`src/rtl/add_pkg.sv`:
```
// rtl/add_pkg.sv - shared types and constants for the add_cmd command front-end
package add_pkg;

    typedef enum logic [1:0] {
        OP_PING  = 2'd0,
        OP_WRITE = 2'd1,
        OP_READ  = 2'd2,
        OP_RUN   = 2'd3
    } op_t;

    typedef enum logic [1:0] {
        ID_CC = 2'd0,
        ID_RA = 2'd1,
        ID_RB = 2'd2,
        ID_RY = 2'd3
    } reg_id_t;

    typedef enum logic [1:0] {
        ST_IDLE = 2'd0,
        ST_RUN  = 2'd1,
        ST_RESP = 2'd2
    } state_t;

    localparam logic [31:0] PING_WORD = 32'hdeadbeef;

endpackage

```
`src/rtl/add_cmd_regs.sv`:
```
// rtl/add_cmd_regs.sv - ra/rb/ry lane banks with host write/read ports and run-lane add port
module add_cmd_regs
    import add_pkg::*;
#(
    parameter int LANES = 1,
    parameter int LW    = 1
) (
    input  logic          clock,
    input  logic          reset,
    input  logic          wr_en,
    input  reg_id_t       wr_id,
    input  logic [31:0]   wr_addr,
    input  logic [31:0]   wr_data,
    input  reg_id_t       rd_id,
    input  logic [31:0]   rd_addr,
    output logic [31:0]   rd_data,
    input  logic          run_en,
    input  logic [LW-1:0] run_lane
);

    logic [31:0] ra [LANES];
    logic [31:0] rb [LANES];
    logic [31:0] ry [LANES];

    // Lane decode by comparison keeps out-of-range addresses from aliasing onto a lane.
    always_ff @(posedge clock or posedge reset) begin
        if (reset) begin
            for (int i = 0; i < LANES; i++) begin
                ra[i] <= '0;
                rb[i] <= '0;
                ry[i] <= '0;
            end
        end else begin
            for (int i = 0; i < LANES; i++) begin
                if (wr_en && wr_addr == 32'(i)) begin
                    case (wr_id)
                        ID_RA:   ra[i] <= wr_data;
                        ID_RB:   rb[i] <= wr_data;
                        ID_RY:   ry[i] <= wr_data;
                        default: ;
                    endcase
                end
                if (run_en && run_lane == LW'(i)) begin
                    ry[i] <= ra[i] + rb[i];
                end
            end
        end
    end

    always_comb begin
        rd_data = '0;
        for (int i = 0; i < LANES; i++) begin
            if (rd_addr == 32'(i)) begin
                case (rd_id)
                    ID_RA:   rd_data = ra[i];
                    ID_RB:   rd_data = rb[i];
                    ID_RY:   rd_data = ry[i];
                    default: rd_data = '0;
                endcase
            end
        end
    end

endmodule

```
`src/rtl/add_cmd.sv`:
```
// rtl/add_cmd.sv - command/response front-end sequencing lane-serial ry = ra + rb
module add_cmd
    import add_pkg::*;
#(
    parameter int LANES = 1
) (
    input  logic        clock,
    input  logic        reset,
    input  logic        cmd_valid,
    output logic        cmd_ready,
    input  logic [1:0]  cmd_op,
    input  logic [1:0]  cmd_id,
    input  logic [31:0] cmd_addr,
    input  logic [31:0] cmd_data,
    output logic        rsp_valid,
    input  logic        rsp_ready,
    output logic [31:0] rsp_data,
    output logic        busy
);

    localparam int LW = (LANES > 1) ? $clog2(LANES) : 1;

    state_t      state;
    state_t      state_nx;
    logic [LW-1:0] lane;
    logic [31:0] cc;
    logic [31:0] rsp_q;
    logic [31:0] bank_rd;
    op_t         op;
    reg_id_t     id;
    logic        accept;
    logic        last_lane;

    assign op        = op_t'(cmd_op);
    assign id        = reg_id_t'(cmd_id);
    assign accept    = cmd_valid && cmd_ready;
    assign last_lane = (lane == LW'(LANES - 1));
    assign rsp_data  = rsp_q;

    add_cmd_regs #(
        .LANES(LANES),
        .LW   (LW)
    ) u_regs (
        .clock   (clock),
        .reset   (reset),
        .wr_en   (accept && op == OP_WRITE && id != ID_CC),
        .wr_id   (id),
        .wr_addr (cmd_addr),
        .wr_data (cmd_data),
        .rd_id   (id),
        .rd_addr (cmd_addr),
        .rd_data (bank_rd),
        .run_en  (state == ST_RUN),
        .run_lane(lane)
    );

    always_ff @(posedge clock or posedge reset) begin
        if (reset) begin
            state <= ST_IDLE;
        end else begin
            state <= state_nx;
        end
    end

    always_comb begin
        state_nx = state;
        case (state)
            ST_IDLE: begin
                if (accept) begin
                    state_nx = (op == OP_RUN) ? ST_RUN : ST_RESP;
                end
            end
            ST_RUN: begin
                if (last_lane) begin
                    state_nx = ST_RESP;
                end
            end
            ST_RESP: begin
                if (rsp_ready) begin
                    state_nx = ST_IDLE;
                end
            end
            default: state_nx = ST_IDLE;
        endcase
    end

    always_comb begin
        cmd_ready = (state == ST_IDLE);
        rsp_valid = (state == ST_RESP);
        busy      = (state != ST_IDLE);
    end

    // Response word is captured once and only changes on the next accept or run completion.
    always_ff @(posedge clock or posedge reset) begin
        if (reset) begin
            lane  <= '0;
            cc    <= '0;
            rsp_q <= '0;
        end else begin
            if (state == ST_RUN) begin
                cc   <= cc + 32'd1;
                lane <= last_lane ? '0 : lane + LW'(1);
                if (last_lane) begin
                    rsp_q <= 32'(LANES);
                end
            end
            if (accept) begin
                lane <= '0;
                case (op)
                    OP_PING:  rsp_q <= PING_WORD;
                    OP_WRITE: begin
                        rsp_q <= '0;
                        if (id == ID_CC) begin
                            cc <= cmd_data;
                        end
                    end
                    OP_READ:  rsp_q <= (id == ID_CC) ? cc : bank_rd;
                    default:  ;
                endcase
            end
        end
    end

endmodule

```
`config.mk`:
```
export PLATFORM = ihp-sg13g2
export DESIGN_NAME = add_cmd
export DESIGN_NICKNAME = d
export VERILOG_FILES = /design/src/rtl/add_pkg.sv /design/src/rtl/add_cmd_regs.sv /design/src/rtl/add_cmd.sv
export SDC_FILE = /design/constraint.sdc
export NUM_CORES = 1
export LEC_CHECK = 0
export ABC_AREA = 1
export BUFFER_PORTS_ARGS = -buffer_cell sg13g2_buf_2
export CORE_MARGIN = 24
export CORE_UTILIZATION = 55
export CTS_CLUSTER_DIAMETER = 150
export DETAILED_ROUTE_END_ITERATION = 7
export GPL_TIMING_DRIVEN = 0
export MAX_ROUTING_LAYER = Metal4
export PLACE_DENSITY = 0.84
export SLEW_MARGIN = 20
export SYNTH_ARGS = -nofsm -noshare
export SYNTH_HDL_FRONTEND = slang
export SYNTH_SLANG_ARGS = --single-unit
```
`constraint.sdc`:
```
create_clock -name clock -period 3.7 [get_ports clock]
set_input_delay 0.185 -clock clock [delete_from_list [all_inputs] [get_ports clock]]
set_output_delay 0.185 -clock clock [all_outputs]
set_load 0.02 [all_outputs]
```
==> metrics.md, run 1 <==
| Metric | Value |
|---|---|
| Status | `finished with violations` |
| Violated checks | `max-fanout violations` |
| DRT antenna net count | `0` |
| Final Total Pwr | `5.45 mW` |
| Reg power frac | `0.542` |
| Post-CTS sizing | `0` |
| Sink Count | `around 160` |
| Post-Syn Instances | `between 1000 and 1500` |
| Multi-input gate area | `7810 um^2` |
| Max-fanout violation count | `1` |
| Die width | `~220 um` |
| Net Switching | `1.08 mW` |
| Leakage | `about 730 nW` |
| Total track usage | `0.161` |
| DR pass1 iterations | `5` |
| Worst Hold Class | `in2reg` |
| Fillers | `1461` |
| Total die area | `approximately 50000 um^2` |
| Final Wtd Congestion | `just over 0.7` |
| FP Rows | `45` |
| Netlist cell types | `27` |
| Commonest non-fill, non-tap cell in the layout | `nand2_1` |
| GRT overflow | `0` |
| Fmax | `a little under 300 MHz` |
| CTS tree | `built` |
| Crit end category | `flop` |
| Area leader, netlist | `dfrbpq_1` |
| 1st-iter DRT viols | `672` |
| Most used DFF post-synth | `dfrbpq_1` |
| Tapcells | `0` |
| P_int | `around 4.4 mW` |
| Syn_nets | `between 1000 and 1500` |
| Final worst-path cycle share | `0.908` |
| Worst path required time | `just under 4000 ps` |
| Fin. Hold Viols | `0` |
| Post-synth top area share | `0.469` |
| Path type of the worst setup path | `reg2reg` |
| Routed wire per std cell | `slightly below 30 um` |
| Commonest non-fill, non-tap cells in the layout | `nand2_1 (309), o21ai_1 (173), dfrbpq_1 (162)` |
| Layout Skew | `about 8.7 ps` |
| Dpl ws | `442 ps` |
| Die Ht | `between 200 and 250 um` |
| Max cap viols | `0` |
| Worst-Skew Late Latency | `approximately 380 ps` |
| Drt via density | `about 6.4` |
| Max clock buf depth | `3` |
| CTS root buf | `buf_8` |
| Syn avg cell area | `approximately 14 um^2` |
| Worst setup margin | `between 300 and 400 ps` |
| Post-Syn Area | `16900 um^2` |
| Endpoints failing setup | `0` |
| Min Tclk post-route | `3360 ps` |
| TritonCTS Buffers | `between 40 and 50` |
| Worst EP arrival | `~3600 ps` |
| Sw Ratio | `0.198` |
| Depth of the CTS H-tree | `5` |
| Slowest-stage cell, CP | `dfrbpq_1` |
| Share of layout cells above drive strength 1 | `0.132` |
| Post-synthesis register bit count | `approximately 160` |
| # diodes | `0` |
| Vias in the first global route | `between 9000 and 10000` |
| Routed WL | `~45000 um` |
| Drt drc | `0` |
| Sequential cell area | `just under 8000 um^2` |
| CTS clk-pin slew, worst paths | `~30 ps` |
| First-pass GRT wire length | `between 60000 and 70000 um` |
| Max-slew violations | `0` |
| PwrDens | `about 270 nW/um^2` |
| Via count | `about 9700` |
| Area Overhead vs Synth | `19.6%` |
| Warnings, synthesis | `1` |
| Combinational fraction of design power | `0.113` |
| Peak VDD IR | `9520 uV` |
| Largest stage delay on the critical path | `~200 ps` |
| Top cells by area, synth | `dfrbpq_1 (47%), nand2_1 (13%), o21ai_1 (9.3%)` |
| Placeable core area | `29800 um^2` |
| Worst Setup Start Kind | `flop` |
| Nets@finish | `1577` |
| Largest net degree at the start of global routing | `17` |
| Relative slew slack | `0.822` |
| Worst-Margin Slew | `approximately 450 ps` |
| I/O Pins | `around 110` |
| HPWL Detailed | `between 30000 and 40000 um` |
| Max FO, Critical Path | `3` |
| Register area share after synthesis | `0.469` |
| Initial antenna violation count | `0` |
| Clock network fraction of design power | `0.345` |
| Initial Util | `0.568` |
| PortBufs | `between 100 and 150` |
==> layout make-up <==
type                            count  area share
Buffer                             64      0.0237
Clock buffer                       49      0.0743
Clock inverter                      2    0.000538
Inverter                          128      0.0352
Multi-Input combinational cell    894       0.386
Sequential cell                   162       0.392
Timing Repair Buffer              206      0.0887
==> registers in the layout (all words and copies together) (netlist names) <==
name,flops
cc,32
rsp_data,32
state,2
u_regs.ra,32
u_regs.rb,32
u_regs.ry,32
==> synthesized netlist by cell type, types with 2 or more instances <==
library cell / number
a21o_1: 2
a21oi_1: 71
a221oi_1: 4
a22oi_1: 15
buf_1: 63
dfrbpq_1: 162
inv_1: 119
inv_2: 9
nand2_1: 309
nand2_2: 12
nand2b_1: 26
nand3_1: 95
nand3b_1: 12
nand4_1: 4
nor2_1: 76
nor2_2: 9
nor2b_1: 14
nor2b_2: 11
nor4_1: 9
o21ai_1: 173
or2_1: 16
xnor2_1: 18
xor2_1: 15
==> power groups by stage <==
stage / registers, mW / logic [mW] / clock network, mW
after floorplan: 2.98 / 0.345 / 0
after global placement: 2.98 / 0.557 / 0
after detailed placement: 2.96 / 0.596 / 0
after CTS: 2.95 / 0.611 / 1.87
after global routing: 2.98 / 0.674 / 1.95
final: 2.95 / 0.616 / 1.88
==> cell families after synthesis <==
logic type             after synthesis  synth area share
AO/OA/AOI/OAI                      266             0.146
XOR/XNOR                            33            0.0283
buffers and inverters              192            0.0705
flip-flops                         162             0.469
AND/OR/NAND/NOR                    594             0.285
multiplexers                         1           0.00107
==> worst max-delay path, delay by kind of cell, from the launching register on <==
kind	cells	cell delay [ps]
buf+inv	10	460
flops	1	200
compound gates	1	70
simple gates	33	2440
==> through the flow <==
step,instances,TNS [ps],utilization,instance area (um^2),hold slack [ps]
2_1_floorplan,1248,0,-,16900,272
3_3_place_gp,1354,-75920,0.601,17900,285
3_5_place_dp,1440,0,0.622,18500,289
4_1_cts,1503,0,0.679,20200,2.12
5_1_grt,1505,-2.62,0.679,20200,17.6
6_report,1505,0,0.679,20200,14.3
==> worst paths after layout <==
path,slack [ps],start,cells past startpoint,end
setup / recovery,340,state[0],44,cc[30]
hold / removal,10,cmd_data[17],3,cc[17]
setup reg to reg,340,state[0],44,cc[30]
hold reg to reg,300,rsp_data[6],2,rsp_data[6]
max in group asynchronous,2520,reset,6,rsp_data[27]
min in group asynchronous,290,reset,3,u_regs.ry[22]
==> per-layer routing <==
layer	routed length, um	track usage	vias up
Metal1	-	-	4687
Metal4	4480	0.0189	0
Metal3	20100	0.188	571
Metal2	20200	0.268	4407
Metal5	0	-	-
==> repair_timing <==
action	in CTS	in global routing
hold buffers	12	0
hold endpoints to repair	10	0
setup buffers	0	2
setup endpoints to repair	0	1
(Power assumes the default switching activity.)
==> inputs of run 2 (changes only) <==
Settings changed: CELL_PAD_IN_SITES_DETAIL_PLACEMENT set to 1, CELL_PAD_IN_SITES_GLOBAL_PLACEMENT set to 1, CORE_UTILIZATION 55 to 46, HOLD_SLACK_MARGIN set to 0.1, PLACE_DENSITY 0.84 to 0.89.
==> metrics.md, run 2 (synthesis results as in run 1) <==
| Metric | Value |
|---|---|
| Nets@finish | `1603 (was 1577)` |
| Buf+Inv Stages, Crit Path | `10 (unchanged)` |
| CTS clk-pin slew, worst paths | `30 ps (about the same)` |
| First-pass GRT wire length | `77600 um (was 67200 um)` |
| Multi-input gate area | `7810 um^2 (unchanged)` |
| Worst hold stages | `5 (was 3)` |
| PortBufs | `106 (unchanged)` |
| Violated checks | `max-fanout violations (unchanged)` |
| Max-fanout violation count | `1 (unchanged)` |
| 1st-iter DRT viols | `684 (was 672)` |
| DR pass1 iterations | `5 (unchanged)` |
| Min Tclk post-route | `3430 ps (was 3360 ps)` |
| Metal3 routed WL | `23000 um (was 20100 um)` |
| Commonest non-fill, non-tap cells in the layout | `nand2_1 (309), o21ai_1 (173), dfrbpq_1 (162) (unchanged)` |
| Largest stage delay on the critical path | `200 ps (about the same)` |
| TritonCTS Buffers | `49 (unchanged)` |
| Worst path required time | `3950 ps (was 3930 ps)` |
| DRT Metal2 WL | `26200 um (was 20200 um)` |
| Layout Skew | `7.70 ps (was 8.75 ps)` |
| Fillers | `2570 (was 1461)` |
| CTS tree | `built (unchanged)` |
| Worst-Skew Late Latency | `380 ps (about the same)` |
| Via count | `9897 (was 9665)` |
| Worst Hold Class | `in2reg (unchanged)` |
| Combinational fraction of design power | `0.119 (was 0.113)` |
| Total track usage | `0.165 (was 0.161)` |
| DRT antenna net count | `0 (unchanged)` |
| Die width | `240 um (was 223 um)` |
| Routed WL | `52500 um (was 44800 um)` |
| CP Depth | `44 (unchanged)` |
| Routed wire per std cell | `34.3 um (was 29.7 um)` |
| Max FO, Critical Path | `3 (unchanged)` |
| Status | `finished with violations (unchanged)` |
| Final worst-path cycle share | `0.926 (was 0.908)` |
| PwrDens | `267 nW/um^2 (was 269 nW/um^2)` |
| Total die area | `57500 um^2 (was 49900 um^2)` |
| Final Wtd Congestion | `0.725 (was 0.717)` |
| P_int | `4.38 mW (was 4.37 mW)` |
| Commonest non-fill, non-tap cell in the layout | `nand2_1 (unchanged)` |
| Crit end category | `flop (unchanged)` |
| Max-slew violations | `0 (unchanged)` |
| Max clock buf depth | `3 (unchanged)` |
| Most frequent cell on the critical path | `nand2_2` |
| Fin. Hold Viols | `0 (unchanged)` |
| Die Ht | `240 um (was 223 um)` |
| Post-CTS sizing | `0 (unchanged)` |
| Max cap viols | `0 (unchanged)` |
| FP Rows | `50 (was 45)` |
| Slowest-stage cell, CP | `dfrbpq_1 (unchanged)` |
| Drt via density | `6.46 (was 6.42)` |
| I/O Pins | `107 (unchanged)` |
| Path type of the worst setup path | `reg2reg (unchanged)` |
| Endpoints failing setup | `0 (unchanged)` |
| Sw Ratio | `0.206 (was 0.198)` |
| Clock network fraction of design power | `0.345 (about the same)` |
| Vias in the first global route | `9984 (was 9373)` |
| HPWL Detailed | `39900 um (was 34200 um)` |
| Worst setup margin | `275 ps (was 340 ps)` |
| Initial antenna violation count | `0 (unchanged)` |
| Largest net degree at the start of global routing | `17 (unchanged)` |
| Worst-Margin Slew | `402 ps (was 447 ps)` |
| Tapcells | `0 (unchanged)` |
| Fmax | `292 MHz (was 298 MHz)` |
| Depth of the CTS H-tree | `5 (unchanged)` |
| Drt drc | `0 (unchanged)` |
| Reg power frac | `0.535 (was 0.542)` |
| # diodes | `0 (unchanged)` |
| Worst Setup Start Kind | `flop (unchanged)` |
| Final Total Pwr | `5.52 mW (was 5.45 mW)` |
| GRT overflow | `0 (unchanged)` |
| Area Overhead vs Synth | `22.1% (was 19.6%)` |
| Dpl ws | `417 ps (was 442 ps)` |
| Initial Util | `0.468 (was 0.568)` |
| Relative slew slack | `0.840 (was 0.822)` |
| CP top delay family | `simple AND/OR/NAND/NOR gates (unchanged)` |
| Metal4 WL | `3310 um (was 4480 um)` |
| Peak VDD IR | `4430 uV (was 9520 uV)` |
| Leakage | `930 nW (was 731 nW)` |
| CTS root buf | `buf_8 (unchanged)` |
| Sink Count | `162 (unchanged)` |
| RSZ-0062 raised after global routing | `false` |
| Net Switching | `1.14 mW (was 1.08 mW)` |
| Sequential cell area | `7940 um^2 (unchanged)` |
| Placeable core area | `36200 um^2 (was 29800 um^2)` |
| R2R Setup Slk | `270 ps (was 340 ps)` |
| Share of layout cells above drive strength 1 | `0.129 (was 0.132)` |
| R2R depth | `44 (unchanged)` |
| Worst EP arrival | `3680 ps (was 3590 ps)` |
-- run 2: cell type report --
| cell class | instances | share of cell area |
|---|---|---|
| Clock inverter | 2 | 0.000527 |
| Inverter | 128 | 0.0345 |
| Multi-Input combinational cell | 894 | 0.378 |
| Timing Repair Buffer | 232 | 0.107 |
| Buffer | 64 | 0.0233 |
| Sequential cell | 162 | 0.384 |
| Clock buffer | 49 | 0.0728 |
-- run 2: timing repair --
action	CTS	global route
hold endpoints to repair	102	0
setup buffers	0	0
hold buffers	38	0
-- run 2: per-stage QoR --
step / utilization / setup TNS [ps] / area (um^2) / instances / hold slack, ps
final: 0.571 / 0 / 20700 / 1531 / 234
after global placement: 0.494 / -99380 / 17900 / 1354 / 282
after CTS: 0.571 / 0 / 20700 / 1531 / 215
after detailed placement: 0.512 / 0 / 18500 / 1442 / 291
after global routing: 0.571 / 0 / 20700 / 1531 / 238
after floorplan: - / 0 / 16900 / 1248 / 272
-- run 2: worst reg2reg max path: cells and delay by family (launching register included) --
| family | cells | stage delay (ps) |
|---|---|---|
| flops | 1 | 200 |
| simple gates | 32 | 2430 |
| buf+inv | 10 | 500 |
| xor+xnor | 1 | 120 |
| compound gates | 1 | 70 |
-- run 2: power by group through the flow --
stage	Combinational, mW	Clock (mW)	Sequential (mW)
3_3_place_gp	0.561	0	2.98
6_report	0.659	1.91	2.96
4_1_cts	0.652	1.90	2.95
2_1_floorplan	0.345	0	2.98
3_5_place_dp	0.614	0	2.97
5_1_grt	0.717	1.98	2.97
-- run 2: worst paths after layout --
path	start	end
worst max-delay path	state[0]	cc[31]
worst min-delay path	cmd_op[0]	rsp_data[0]
worst max register to register	state[0]	cc[31]
worst min register to register	u_regs.ry[9]	u_regs.ry[9]
max in group asynchronous	reset	rsp_data[24]
min in group asynchronous	reset	u_regs.ry[11]
-- run 2: per-layer routing --
metal | share of wire | global-route usage | vias to the layer above
Metal3 | 0.44 | 0.186 | 394
Metal1 | - | - | 4748
Metal5 | 0 | - | -
Metal2 | 0.50 | 0.296 | 4755
Metal4 | 0.063 | 0.00744 | 0
